File: src/rtl/nes_mem_pkg.sv
`default_nettype none
// ============================================================================
// nes_mem_pkg : shared widths and grant encoding for the NES memory arbiter
// Rev 1.0
// ============================================================================
package nes_mem_pkg;

    localparam int ADDR_W    = 22;
    localparam int SD_ADDR_W = 25;

    typedef enum logic [1:0] {
        GNT_NONE = 2'd0,
        GNT_LD   = 2'd1,
        GNT_CPU  = 2'd2,
        GNT_PPU  = 2'd3
    } grant_e;

endpackage
`default_nettype wire

File: src/rtl/nes_ce_gen.sv
`default_nettype none
// ============================================================================
// nes_ce_gen : free-running 4-phase counter producing run_nes and clkref
// Rev 1.0
// ============================================================================
module nes_ce_gen (
    input  logic clk,
    input  logic reset_n,
    output logic run_nes,
    output logic clkref
);

    localparam logic [1:0] PHASE_SLOT = 2'd3;

    logic [1:0] phase_q;
    logic [1:0] phase_d;

    always_comb begin
        phase_d = phase_q + 2'd1;
    end

    always_ff @(posedge clk) begin
        if (!reset_n) begin
            phase_q <= 2'd0;
        end else begin
            phase_q <= phase_d;
        end
    end

    always_comb begin
        run_nes = (phase_q == PHASE_SLOT);
        clkref  = phase_q[1];
    end

endmodule
`default_nettype wire

File: src/rtl/nes_mem_arbiter.sv
`default_nettype none
// ============================================================================
// nes_mem_arbiter : slot-based SDRAM arbiter between ROM loader, CPU and PPU
// Rev 1.0
// ============================================================================
module nes_mem_arbiter #(
    parameter int ADDR_W    = nes_mem_pkg::ADDR_W,
    parameter int SD_ADDR_W = nes_mem_pkg::SD_ADDR_W
) (
    input  logic                 clk,
    input  logic                 reset_n,
    input  logic                 downloading,
    input  logic                 ld_wr,
    input  logic [ADDR_W-1:0]    ld_addr,
    input  logic [7:0]           ld_data,
    input  logic                 cpu_rd,
    input  logic                 cpu_wr,
    input  logic [ADDR_W-1:0]    cpu_addr,
    input  logic [7:0]           cpu_dout,
    input  logic                 ppu_rd,
    input  logic [ADDR_W-1:0]    ppu_addr,
    output logic                 run_nes,
    output logic                 clkref,
    output logic [SD_ADDR_W-1:0] mem_addr,
    output logic [7:0]           mem_din,
    output logic                 mem_we,
    output logic                 mem_oeA,
    output logic                 mem_oeB,
    output logic                 ppu_stall,
    output logic                 ld_overrun
);

    import nes_mem_pkg::*;

    logic                 slot_edge;
    logic                 drain;
    logic                 dl_rise;
    grant_e               grant;

    logic                 pending_q,   pending_d;
    logic [ADDR_W-1:0]    hold_addr_q, hold_addr_d;
    logic [7:0]           hold_data_q, hold_data_d;
    logic                 overrun_q,   overrun_d;
    logic                 dl_q,        dl_d;
    logic [SD_ADDR_W-1:0] mem_addr_q,  mem_addr_d;
    logic [7:0]           mem_din_q,   mem_din_d;
    logic                 mem_we_q,    mem_we_d;
    logic                 mem_oea_q,   mem_oea_d;
    logic                 mem_oeb_q,   mem_oeb_d;
    logic                 ppu_stall_q, ppu_stall_d;

    nes_ce_gen u_ce_gen (
        .clk     (clk),
        .reset_n (reset_n),
        .run_nes (run_nes),
        .clkref  (clkref)
    );

    // run_nes is high during phase 3, so the next rising edge is the slot edge
    assign slot_edge = run_nes;

    // Loader holding register: a drain on this edge frees the slot for a new byte
    always_comb begin
        drain       = slot_edge && pending_q;
        dl_rise     = downloading && !dl_q;
        dl_d        = downloading;
        pending_d   = pending_q && !drain;
        hold_addr_d = hold_addr_q;
        hold_data_d = hold_data_q;
        overrun_d   = overrun_q && !dl_rise;
        if (ld_wr) begin
            if (!pending_q || drain) begin
                pending_d   = 1'b1;
                hold_addr_d = ld_addr;
                hold_data_d = ld_data;
            end else begin
                overrun_d = 1'b1;
            end
        end
    end

    always_comb begin
        grant = GNT_NONE;
        if (pending_q) begin
            grant = GNT_LD;
        end else if (downloading) begin
            grant = GNT_NONE;
        end else if (cpu_rd || cpu_wr) begin
            grant = GNT_CPU;
        end else if (ppu_rd) begin
            grant = GNT_PPU;
        end

        mem_addr_d  = mem_addr_q;
        mem_din_d   = mem_din_q;
        mem_we_d    = mem_we_q;
        mem_oea_d   = mem_oea_q;
        mem_oeb_d   = mem_oeb_q;
        ppu_stall_d = ppu_stall_q;

        if (slot_edge) begin
            mem_we_d    = 1'b0;
            mem_oea_d   = 1'b0;
            mem_oeb_d   = 1'b0;
            ppu_stall_d = ppu_rd && (grant != GNT_PPU);
            case (grant)
                GNT_LD: begin
                    mem_we_d   = 1'b1;
                    mem_addr_d = SD_ADDR_W'(hold_addr_q);
                    mem_din_d  = hold_data_q;
                end
                GNT_CPU: begin
                    // rd+wr together is a write; keeps oeA exclusive of we
                    mem_we_d   = cpu_wr;
                    mem_oea_d  = !cpu_wr;
                    mem_addr_d = SD_ADDR_W'(cpu_addr);
                    mem_din_d  = cpu_dout;
                end
                GNT_PPU: begin
                    mem_oeb_d  = 1'b1;
                    mem_addr_d = SD_ADDR_W'(ppu_addr);
                end
                default: begin
                end
            endcase
        end
    end

    always_ff @(posedge clk) begin
        if (!reset_n) begin
            pending_q   <= 1'b0;
            hold_addr_q <= '0;
            hold_data_q <= 8'd0;
            overrun_q   <= 1'b0;
            dl_q        <= 1'b0;
            mem_addr_q  <= '0;
            mem_din_q   <= 8'd0;
            mem_we_q    <= 1'b0;
            mem_oea_q   <= 1'b0;
            mem_oeb_q   <= 1'b0;
            ppu_stall_q <= 1'b0;
        end else begin
            pending_q   <= pending_d;
            hold_addr_q <= hold_addr_d;
            hold_data_q <= hold_data_d;
            overrun_q   <= overrun_d;
            dl_q        <= dl_d;
            mem_addr_q  <= mem_addr_d;
            mem_din_q   <= mem_din_d;
            mem_we_q    <= mem_we_d;
            mem_oea_q   <= mem_oea_d;
            mem_oeb_q   <= mem_oeb_d;
            ppu_stall_q <= ppu_stall_d;
        end
    end

    assign mem_addr   = mem_addr_q;
    assign mem_din    = mem_din_q;
    assign mem_we     = mem_we_q;
    assign mem_oeA    = mem_oea_q;
    assign mem_oeB    = mem_oeb_q;
    assign ppu_stall  = ppu_stall_q;
    assign ld_overrun = overrun_q;

endmodule
`default_nettype wire

File: config.mk
export PLATFORM = ihp-sg13g2
export DESIGN_NAME = nes_mem_arbiter
export DESIGN_NICKNAME = d
export VERILOG_FILES = /design/src/rtl/nes_mem_pkg.sv /design/src/rtl/nes_ce_gen.sv /design/src/rtl/nes_mem_arbiter.sv
export SDC_FILE = /design/constraint.sdc
export NUM_CORES = 1
export LEC_CHECK = 0
export ABC_AREA = 0
export BUFFER_PORTS_ARGS = -buffer_cell sg13g2_buf_2
export CORE_MARGIN = 24
export CORE_UTILIZATION = 38
export CTS_CLUSTER_SIZE = 7
export DETAILED_ROUTE_END_ITERATION = 10
export GPL_TIMING_DRIVEN = 0
export PLACE_DENSITY_LB_ADDON = 0.1
export SETUP_SLACK_MARGIN = 0.15
export SLEW_MARGIN = 20
export SYNTH_ARGS = -nofsm -noshare
export SYNTH_HDL_FRONTEND = slang
export SYNTH_SLANG_ARGS = --single-unit
export TNS_END_PERCENT = 20
File: constraint.sdc
create_clock -name clk -period 1.1 [get_ports clk]
set_input_delay 0.33 -clock clk [delete_from_list [all_inputs] [get_ports clk]]
set_output_delay 0.33 -clock clk [all_outputs]
set_load 0.05 [all_outputs]
After elaboration in Yosys (flattened, before gate mapping)
Cells that the tools add are included.
{"block": "word_totals", "ff_bits": 72, "inputBits": 89, "output_inout_bits": 40, "wordCells": 48}
{"block": "op_classes", "addsub": 1, "n_eq_ne": 5, "mux": 13, "reduce_logical": 17}
{"cell": "$pmux W25 S3", "n": 1}
{"cell": "$pmux W8 S2", "n": 1}
{"cell": "$mux W2", "n": 4}
{"cell": "$eq A2 B2 Y1 const B", "n": 3}
{"cell": "$mux W1", "n": 6}
{"cell": "$reduce_and A2 Y1", "n": 3}
{"cell": "$logic_and A1 B1 Y1", "n": 5}
{"cell": "$logic_not A1 Y1", "n": 5}
{"cell": "$reduce_bool A3 Y1", "n": 1}
{"cell": "$add A2 B1 Y2 const B", "n": 1}
{"cell": "$eq A2 B1 Y1 const B", "n": 1}
{"cell": "$logic_or A1 B1 Y1", "n": 2}
{"cell": "$ne A2 B2 Y1 const B", "n": 1}
{"cell": "$pmux W1 S2", "n": 1}
{"cell": "$reduce_bool A2 Y1", "n": 1}

Logic depth before layout (Yosys ltp)
Gate-level depths: netlist of run 1.
{"block": "logic_depth", "word_depth": 7, "depth_mapped": 7, "ltp_nobuf": 5}

Cells and area by module
Synthesis of run 1 repeated with hierarchy kept, for this count alone.
{"block": "unflattened", "hier_cells": 333, "area_unflattened_um2": 6375.7}
{"module": "nes_mem_arbiter", "n_inst": 1, "cells_each": 326, "area_per_inst_um2": 6228.8, "seq_area_each_um2": 3282.2}
{"module": "nes_ce_gen", "n_inst": 1, "cells_each": 7, "area_per_inst_um2": 147.0, "seq_area_each_um2": 98.0}

Least setup slack after synthesis of run 1
Ideal clock, no wire load.
{"block": "synth_path", "path_type": "register -> register", "start": "reg u_ce_gen.phase_q[1]", "end": "reg mem_addr_q[10] (netlist: mem_addr[10])", "arrival_ns": 1.058, "t_required_ns": 0.976, "path_slack_ns": -0.082, "path_stages_with_launch": 7, "synth_period_minus_slack_ns": 1.182, "path_cell_list": "dfrbpq_1 nand2_2 nor3_1 buf_2 buf_1 o21ai_1 a21oi_1"}
{"block": "synth_via", "elab_chain_len": 2}
{"element": "start: declaration", "line": "nes_ce_gen.sv:15", "source": "logic [1:0] phase_q;"}
{"element": "start signal: assignment", "line": "nes_ce_gen.sv:26", "source": "phase_q <= phase_d;"}
{"element": "$eq A2 B2 Y1", "line": "nes_ce_gen.sv:31", "source": "run_nes = (phase_q == PHASE_SLOT);"}
{"element": "$reduce_and A2 Y1 (no source line)"}
{"element": "end signal: assignment", "line": "nes_mem_arbiter.sv:148", "source": "mem_addr_q <= mem_addr_d;"}
{"element": "end: declaration", "line": "nes_mem_arbiter.sv:45", "source": "logic [SD_ADDR_W-1:0] mem_addr_q, mem_addr_d;"}
Every way passes these cells.
A chain may end at the register's enable or synchronous reset.

Worst setup path after layout of run 1
{"block": "layout_path", "start": "reg pending_q", "end": "reg mem_din_q[0] (netlist: mem_din[0])"}
{"block": "layout_via", "elab_chain_len": 4}
{"element": "start: declaration", "line": "nes_mem_arbiter.sv:40", "source": "logic pending_q, pending_d;"}
{"element": "start signal: assignment", "line": "nes_mem_arbiter.sv:143", "source": "pending_q <= pending_d;"}
{"element": "$mux W2 (*)", "line": "nes_mem_arbiter.sv:84", "source": "if (pending_q) begin"}
{"element": "$eq A2 B2 Y1 or $eq A2 B1 Y1 (tied branches)", "line": "nes_mem_arbiter.sv:106", "source": "case (grant)"}
{"element": "$reduce_bool A2 Y1 (no source line)"}
{"element": "$reduce_and A2 Y1 (no source line)"}
{"element": "end signal: assignment", "line": "nes_mem_arbiter.sv:149", "source": "mem_din_q <= mem_din_d;"}
{"element": "end: declaration", "line": "nes_mem_arbiter.sv:46", "source": "logic [7:0] mem_din_q, mem_din_d;"}
Mark *: on every way between the ends. The rest lies on a longest branch, timed or not.

==> results of run 1 <==
==> critical path: stages, from the launching register on <==
cell      delay (ns)
dfrbpq_1        0.18
buf_8           0.08
nor2_2          0.08
buf_1           0.09
buf_1           0.07
buf_1           0.07
buf_1           0.07
buf_1           0.06
buf_1           0.06
buf_2           0.09
a21oi_2         0.06
a21oi_2         0.07
a21oi_2         0.06
==> state kept, by name, indices dropped and copies added, names as in the netlist <==
signal	cells
mem_we	1
mem_oeA	1
ld_overrun	1
mem_din	8
u_ce_gen.phase_q	2
ppu_stall	1
mem_addr	22
dl_q	1
hold_data_q	8
mem_oeB	1
pending_q	1
hold_addr_q	22
==> power groups by stage <==
stage	combinational [uW]	clock [uW]	sequential, uW
floorplan	363	0	3700
global placement	670	0	3630
detailed placement	709	0	3630
CTS	950	1960	3620
global route	1050	2090	3630
finish	981	1940	3620
==> stage by stage <==
stage / setup TNS, ns / instance area (sq um) / hold WS, ns / util
6_report: -1.01 / 10200 / 0.196 / 0.637
3_5_place_dp: -26.89 / 8140 / 0.276 / 0.509
2_1_floorplan: 0 / 6830 / 0.260 / -
4_1_cts: -0.295 / 10000 / 0.183 / 0.628
3_3_place_gp: -10.50 / 7950 / 0.270 / 0.497
5_1_grt: -4.59 / 10200 / 0.168 / 0.637
==> path summary, 6_finish.rpt <==
| path | slack, ns | end | from | cells after the start |
|---|---|---|---|---|
| worst min register to register | 0.33 | ld_overrun | ld_overrun | 2 |
| worst max register to register | -0.07 | mem_din[0] | pending_q | 12 |
| worst min-delay path | 0.20 | pending_q | ld_wr | 3 |
| worst max-delay path | -0.07 | mem_din[0] | pending_q | 12 |
==> kinds of logic (layout without fill, tap and decap cells) <==
group | after synthesis | after routing | share of synthesized area
xor gates and xnor gates | 1 | 1 | 0.00231
AOI/OAI and AO/OA | 107 | 107 | 0.174
muxes | 30 | 30 | 0.0866
and+or+nand+nor | 77 | 77 | 0.127
other | 2 | 72 | 0.00231
DFF | 69 | 69 | 0.538
buffers and inverters | 44 | 259 | 0.0693
==> cells in the mapped netlist <==
| cell | instances |
|---|---|
| or2_1 | 1 |
| a221oi_1 | 22 |
| tiehi | 1 |
| buf_1 | 15 |
| and3_1 | 22 |
| dfrbpq_1 | 69 |
| mux2_1 | 30 |
| nand2_1 | 1 |
| nor3_2 | 1 |
| nor4_1 | 1 |
| a21oi_1 | 49 |
| nand2b_1 | 1 |
| and2_1 | 36 |
| nor3_1 | 2 |
| buf_8 | 6 |
| nor2_1 | 2 |
| nor2_2 | 1 |
| nor2b_1 | 6 |
| buf_4 | 3 |
| nand2_2 | 2 |
| nor4_2 | 1 |
| buf_2 | 9 |
| a22oi_1 | 3 |
| o21ai_1 | 33 |
| tielo | 1 |
| xor2_1 | 1 |
| inv_1 | 11 |
==> per-layer routing <==
layer	routed length [um]	global-route usage
Metal5	0	0
Metal4	501	0.00102
Metal3	7740	0.121
Metal2	10300	0.210
==> layout make-up <==
cell class              instances  area [sq um]
clock inverters                11          59.9
plain buffers                  33           528
tie cells                      72           523
flip-flops and latches         69          3440
multi-input cells             215          2560
inverters                      11          72.6
clock buffers                  21           421
fillers                       807          5810
repair buffers                183          2570
==> timing repair <==
item	4_1_cts	5_1_grt
pin swaps	31	14
setup buffers	26	7
setup endpoints to repair	100	100
gates resized for setup	187	18
hold endpoints to repair	0	0
==> out/results.ini, run 1 <==
[logic_synthesis]
yosysTopAreaCell = dfrbpq_1
synth_top_area_frac = 0.538
synthCells = 330
syn_avg_cell_area_sq_um = 19.0
synth-warning-count = 1
synth_area_leaders = dfrbpq_1, mux2_1, a21oi_1
yosysSeqAreaShare = 0.538
yosys.cell_types.count = 27
ys_seq_elements = 69
synth_area_sq_mm = 0.00629

[timing]
period_share = 1.07
worst_pin_slew_ns = 0.217
rsz0062_at_grt = yes
clock.fmax_ghz = 0.851
drv_fanout = 1
worst_slack_ns = -0.0744
slew_headroom = 0.914
fin_worst_skew_ns = 0.00301
hold_viol_final = 0
setup-violations-final = 45
period_minus_slack_ns = 1.17
slew_viol_final = 0

[layout]
finalNetCount = 691
drive_gt1_frac = 0.403
diodes = 0
mostFrequentLayoutCells = buf_2, buf_8, tiehi, buf_1, and2_1
mostFrequentLayoutCell = buf_2
area_growth_pct = 62.0
finalNonFillerCells = 615

[detailed_routing]
post-route-drc-count = 0
drt_wl_total_um = 18500
drt_iter0_drc = 191
post_drt_wl_per_cell_um = 30.1
via_per_inst = 5.30
firstDrtPassIters = 4
drtAntennaViolNets = 0
vias = 3259

[outcome]
violations = max-fanout violations, negative setup slack
status = complete, but fails checks

[min_path]
worstHoldPathType = input pin to flop

[power]
swShare = 0.193
internal_power_uw = 5280
ir_worst_vdd_uv = 10600
pwr_density_cell_mw_per_mm2 = 643
p_clk_frac = 0.297
power_frac_seq = 0.553
comb_power_share = 0.150
p_switching_uw = 1260
power.leakage_uw = 0.461
total_power_uw = 6540

[floorplanning]
start_util = 0.393
die_h_um = 177
die_w_um = 177
num_rows = 33
pin_count = 129
die-area_sq_mm = 0.0312
num_tap_cells = 0
core_area_sq_mm = 0.0160

[cts]
clock_latency_ns = 0.34
clk_transition_reported_paths_ns = 0.04
htree_levels = 4
cts_buffers = 17
cts_sinks = 69
cts_root_buf = buf_4
cts_hold_buf = 0
cts_tree = built
cts_max_path_buffers = 2

[placement]
dp_hpwl_um = 14100
portBuffers = 123
dpl_worst_slack_ns = -0.729
dpl.cell_count = 550
gp_congestion = 0.556

[critical_path]
end_kind = flop
crit_path_start_kind = flop
path_max_fanout = 6
path_class = flop to flop
worstPathRequired_ns = 1.32
cp_data_arrival_time_ns = 1.39

[global_routing]
gr-total-overflow = 0
grt_pass1_wl_um = 27000
first_global_vias = 3504
grt_usage = 0.0804
grt_max_degree = 17
antenna_found_initial = 0

[flow_run]
drv_cap = 0

Power figures use the tool's default switching activity.
==> run 2: changes to the inputs <==
- ABC_AREA: 0 -> 1
==> run 2 against run 1 <==
Net effect:
- cell count increased by 19%
- largest power group unchanged
- maximum frequency increased by 8.1%
- die area increased by 6.0%
- sequential share of layout area decreased by 1.7 points
- the flow finishes with violations (max-fanout violations)
- design area increased by 4.3%
- combinational power decreased by 2.5%
==> out/results.ini, run 2 <==
[power]
swShare = 0.198  ; +0.00511
power.leakage_uw = 0.495  ; +7.6%
p_switching_uw = 1290  ; +2.2%
comb_power_share = 0.147  ; -0.003
power_frac_seq = 0.557  ; +0.004
pwr_density_cell_mw_per_mm2 = 614  ; -4.5%
p_clk_frac = 0.296  ; about the same
ir_worst_vdd_uv = 8850  ; -16%
internal_power_uw = 5220  ; -1.1%

[floorplanning]
core_area_sq_mm = 0.0171  ; +7.3%
die-area_sq_mm = 0.0331  ; +6.0%
num_tap_cells = 0  ; unchanged
die_w_um = 182  ; +3.0%
start_util = 0.397  ; +0.00381
pin_count = 129  ; unchanged
die_h_um = 182  ; +3.0%
num_rows = 34  ; +3.0%

[critical_path]
path_class = flop to flop
slowest_stage = dfrbpq_2
crit_buf_inv = 3  ; -5
worstPathRequired_ns = 1.31  ; about the same
path_cells = nor2_2 > nand2_2 > buf_2 > a21oi_2 > buf_8 > buf_16 > nand3_1 > nor2b_1
end_kind = flop
cp_data_arrival_time_ns = 1.30  ; -0.09 ns
crit_path_start_kind = flop
slowest_delay_ns = 0.20  ; +0.02 ns
path_max_fanout = 8  ; +2
critical-path-top-delay-family = simple AND/OR/NAND/NOR gates

[logic_synthesis]
yosysMostFrequentCell = nand3_1
yosys-top-cells-count = nand3_1, dfrbpq_1, nand2_1, o21ai_1, inv_1
yosys.cell_types.count = 23  ; -15%
synth_top_area_frac = 0.497  ; -0.0413
synthCells = 454  ; +38%
synth_area_sq_mm = 0.00681  ; +8.3%
yosysSeqAreaShare = 0.497  ; -0.0413
ys_seq_elements = 69  ; unchanged
synth-warning-count = 1  ; unchanged
syn_avg_cell_area_sq_um = 15.0  ; -21%
yosysTopAreaCell = dfrbpq_1
synth_area_leaders = dfrbpq_1, nand3_1, o21ai_1
ys.flop_type = dfrbpq_1

[min_path]
worstHoldPathType = input pin to flop

[flow_run]
drv_cap = 0  ; unchanged

[timing]
rsz0062_at_grt = yes
worst_pin_slew_ns = 0.259  ; +0.0424 ns
fin_worst_skew_ns = 0.00395  ; +0.000938 ns
drv_fanout = 1  ; unchanged
setup-violations-final = 0  ; -100%
slew_headroom = 0.897  ; -0.0169
period_share = 0.988  ; -0.0800
hold_viol_final = 0  ; unchanged
final.setup.tns_ns = 0  ; +1.01 ns
period_minus_slack_ns = 1.09  ; -0.0880 ns
clock.fmax_ghz = 0.920  ; +8.1%
slew_viol_final = 0  ; unchanged

[detailed_routing]
post-route-drc-count = 0  ; unchanged
drt_wl_total_um = 18300  ; -1.3%
drt_iter0_drc = 167  ; -13%
drtAntennaViolNets = 0  ; unchanged
via_per_inst = 4.96  ; -6.4%
post_drt_wl_per_cell_um = 24.9  ; -17%
vias = 3641  ; +12%
firstDrtPassIters = 4  ; unchanged

[global_routing]
gr-total-overflow = 0  ; unchanged
antenna_found_initial = 0  ; unchanged
grt_usage = 0.0733  ; -0.00711
use_metal2 = 0.190  ; -0.0199
first_global_vias = 3827  ; +9.2%
grt_pass1_wl_um = 26500  ; -1.8%
metal4_usage = 0  ; -0.00102
grt_use_metal3 = 0.112  ; -0.00909
grt_max_degree = 17  ; unchanged
grt_busiest_layer = Metal2

[cts]
clock_latency_ns = 0.33  ; about the same
cts_buffers = 17  ; unchanged
cts_root_buf = buf_4
cts_hold_buf = 0  ; unchanged
cts_tree = built
clk_transition_reported_paths_ns = 0.03  ; about the same
cts_max_path_buffers = 2  ; unchanged
htree_levels = 4  ; unchanged
cts_sinks = 69  ; unchanged

[layout]
mostFrequentLayoutCell = buf_2
mostFrequentLayoutCells = buf_2, nand3_1, tiehi, buf_8, dfrbpq_1
nFillCells = 927  ; +15%
drive_gt1_frac = 0.416  ; +0.0123
area_growth_pct = 55.9
diodes = 0  ; unchanged
finalNetCount = 810  ; +17%
postLayoutCoreUtil = 0.619  ; -0.0179

[placement]
gp_congestion = 0.543  ; -2.3%
dp_hpwl_um = 14400  ; +2.1%
portBuffers = 124  ; +0.81%

[outcome]
status = complete, but fails checks
violations = max-fanout violations

-- run 2: cell types whose count changed after synthesis, moves of 27 or more --
cell	change
and2_1	-36
inv_1	+27
mux2_1	-30
nand2_1	+48
nand3_1	+77
nor2_1	+28
-- run 2: logic make-up (layout without fill, tap and decap cells) --
family,Yosys count,in the layout,synth area share
AND/OR/NAND/NOR,228,228,0.309
AO/OA/AOI/OAI,79,79,0.106
buffers and inverters,76,286,0.0861
flip-flops,69,69,0.497
other,2,72,0.00213
-- run 2: repair_timing --
item,4_1_cts,5_1_grt
setup endpoints to repair,100,100
pin swaps,10,29
gates resized for setup,48,126
endpoints found under the hold margin,0,0
setup buffers,15,9
-- run 2: final cells by class --
cell class | instances | area (sq um) | share of cell area
Inverter | 41 | 234 | 0.0221
Sequential cell | 69 | 3410 | 0.322
Clock inverter | 11 | 59.9 | 0.00564
Clock buffer | 21 | 421 | 0.0397
Multi-Input combinational cell | 307 | 2920 | 0.275
Timing Repair Buffer | 178 | 2490 | 0.234
Buffer | 35 | 553 | 0.0521
Tie cell | 72 | 523 | 0.0492
-- run 2: power by group through the flow --
stage | combinational [uW] | clock (uW) | sequential [uW]
2_1_floorplan | 369 | 0 | 3720
3_3_place_gp | 679 | 0 | 3640
3_5_place_dp | 717 | 0 | 3650
4_1_cts | 776 | 1970 | 3610
5_1_grt | 1040 | 2090 | 3640
6_report | 956 | 1930 | 3630
-- run 2: layer usage --
metal	routed length [um]	vias up
Metal5	8	-
Metal4	467	2
Metal3	7630	73
Metal2	10200	1570
Metal1	-	1996
-- run 2: metrics by stage --
stage | cells | area (sq um) | setup slack (ns) | hold WS, ns | total power [uW]
after floorplan | 524 | 7450 | 0.0937 | 0.259 | 4080
after global placement | 648 | 8570 | -0.184 | 0.269 | 4320
after detailed placement | 678 | 8790 | -0.372 | 0.275 | 4360
after CTS | 725 | 9660 | 0.0145 | 0.153 | 6360
after global routing | 734 | 10600 | -0.0676 | 0.147 | 6760
final | 734 | 10600 | 0.0135 | 0.172 | 6510
-- run 2: final timing paths --
check	startpoint	to	slack [ns]	cells after the start
hold reg to reg	hold_addr_q[19]	hold_addr_q[19]	0.28	2
setup / recovery	pending_q	mem_din[6]	0.01	8
setup reg to reg	pending_q	mem_din[6]	0.01	8
hold / removal	reset_n	hold_addr_q[17]	0.17	3
-- run 2: worst reg2reg max path, stage delays in order, from the launching register on --
cell      delay, ns
dfrbpq_2       0.20
nor2_2         0.09
nand2_2        0.12
buf_2          0.11
a21oi_2        0.10
buf_8          0.11
buf_16         0.07
nand3_1        0.08
nor2b_1        0.10
==> run 3: changes to the inputs <==
- BUFFER_PORTS_ARGS: -buffer_cell sg13g2_buf_2 -> default
- DONT_BUFFER_PORTS: default -> 1
==> run 3 against run 2 <==
Net effect:
- the flow finishes with violations (max-fanout violations, negative setup slack)
- first-iteration DRC count fell by 2.4%
- via count fell by 12%
- clock skew barely moved
- largest power group unchanged
- critical path depth fell by 5
- non-clock buffer count fell by 125
- maximum frequency fell by 8.1%
- highest routed layer is now Metal4
- clock power barely moved
- wire length fell by 5.4%
==> out/results.ini, run 3 (synthesis results as in run 2) <==
[cts]
cts_max_path_buffers = 2  ; unchanged
cts_sinks = 69  ; unchanged
cts_buffers = 17  ; unchanged
clk_transition_reported_paths_ns = 0.04  ; about the same
htree_levels = 4  ; unchanged
clock_latency_ns = 0.33  ; about the same
cts_root_buf = buf_4
cts_tree = built
cts_hold_buf = 0  ; unchanged

[placement]
portBuffers = 0  ; -100%
dpl.cell_count = 554  ; -18%
placed_area_sq_mm = 0.00767  ; -13%
dp_hpwl_um = 14000  ; -2.7%
gp_congestion = 0.529  ; -2.6%

[timing]
slew_viol_final = 0  ; unchanged
period_share = 1.07  ; +0.0865
hold_slack_ns = 0.0751  ; -0.0965 ns
period_minus_slack_ns = 1.18  ; +0.0951 ns
worst_slack_ns = -0.0816  ; -0.0951 ns
drv_fanout = 1  ; unchanged
hold_viol_final = 0  ; unchanged
fin_worst_skew_ns = 0.00373  ; -0.000217 ns
worst_pin_slew_ns = 0.258  ; -0.00151 ns
rsz0062_at_grt = yes
setup-violations-final = 24  ; +24
slew_headroom = 0.897  ; about the same
final.setup.tns_ns = -0.322  ; -0.322 ns
clock.fmax_ghz = 0.846  ; -8.1%

[min_path]
worstHoldPathType = input pin to flop

[floorplanning]
num_tap_cells = 0  ; unchanged
num_rows = 34  ; unchanged
start_util = 0.397  ; unchanged
die_h_um = 182  ; unchanged
die_w_um = 182  ; unchanged
die-area_sq_mm = 0.0331  ; unchanged
core_area_sq_mm = 0.0171  ; unchanged
pin_count = 129  ; unchanged

[layout]
mostFrequentLayoutCells = nand3_1, tiehi, inv_1, nand2_1, buf_1
postLayoutCoreUtil = 0.528  ; -0.0904
mostFrequentLayoutCell = nand3_1
finalNetCount = 685  ; -15%
finalNonFillerCells = 609  ; -17%
nFillCells = 1003  ; +8.2%
area_growth_pct = 33.1
diodes = 0  ; unchanged
drive_gt1_frac = 0.312  ; -0.104
stdcell_area_sq_mm = 0.00906  ; -15%

[critical_path]
end_kind = primary output
worstPathRequired_ns = 0.77  ; -0.54 ns
crit_path_start_kind = flop
cp_data_arrival_time_ns = 0.85  ; -0.45 ns
path_class = flop to primary output
path_max_fanout = 8  ; unchanged

[power]
pwr_density_cell_mw_per_mm2 = 698  ; +14%
ir_worst_vdd_uv = 12700  ; +44%
power.leakage_uw = 0.562  ; +13%

[global_routing]
grt_pass1_wl_um = 25600  ; -3.4%
first_global_vias = 3564  ; -6.9%
grt_max_degree = 17  ; unchanged
grt_usage = 0.0713  ; -0.00194
gr-total-overflow = 0  ; unchanged
antenna_found_initial = 0  ; unchanged

[detailed_routing]
drt_wl_total_um = 17300  ; -5.4%
firstDrtPassIters = 4  ; unchanged
post-route-drc-count = 0  ; unchanged
drtAntennaViolNets = 0  ; unchanged
vias = 3207  ; -12%
via_per_inst = 5.27  ; +6.2%
drt_iter0_drc = 163  ; -2.4%
post_drt_wl_per_cell_um = 28.4  ; +14%

[flow_run]
drv_cap = 0  ; unchanged

[outcome]
violations = max-fanout violations, negative setup slack
status = complete, but fails checks

## run 3: layer usage
metal,GRT usage,wire [um],vias up
Metal3,0.114,7490,62
Metal1,-,-,1751
Metal4,0.00282,538,0
Metal2,0.175,9260,1394
Metal5,0,0,-
## run 3: power by group
group / switching [uW] / total [uW] / internal [uW]
Sequential: 134 / 3720 / 3580
Combinational: 347 / 671 / 324
Clock: 768 / 1930 / 1170
Total: 1250 / 6320 / 5070
## run 3: repair_timing
action,4_1_cts,5_1_grt
setup buffers,11,12
setup endpoints to repair,100,101
resized for setup,86,41
pin swaps,13,22
cloned,0,0
## run 3: layout make-up
cell class | instances | area [sq um] | area share
Multi-Input combinational cell | 307 | 2910 | 0.322
Clock inverter | 11 | 59.9 | 0.00661
Timing Repair Buffer | 53 | 836 | 0.0923
Inverter | 41 | 245 | 0.0270
Tie cell | 72 | 523 | 0.0577
Buffer | 35 | 619 | 0.0683
Clock buffer | 21 | 421 | 0.0464
Sequential cell | 69 | 3450 | 0.380
## run 3: worst paths after layout
check | from | to | slack (ns) | cells after the start
max | u_ce_gen.phase_q[1] | run_nes | -0.08 | 3
min | downloading | dl_q | 0.08 | 2
max reg2reg | u_ce_gen.phase_q[1] | hold_addr_q[10] | -0.03 | 10
min reg2reg | hold_addr_q[20] | hold_addr_q[20] | 0.29 | 2
## run 3: worst max-delay path, cell delays in order, from the launching register on
cell      delay (ns)
dfrbpq_2        0.27
nand2_2         0.09
buf_4           0.10
inv_8           0.05
## run 3: through the flow
stage	setup slack (ns)	total power, uW
floorplan	0.0937	4080
global placement	-0.0927	4190
detailed placement	-0.331	4230
CTS	-0.106	6250
global route	-0.133	6570
finish	-0.0816	6320
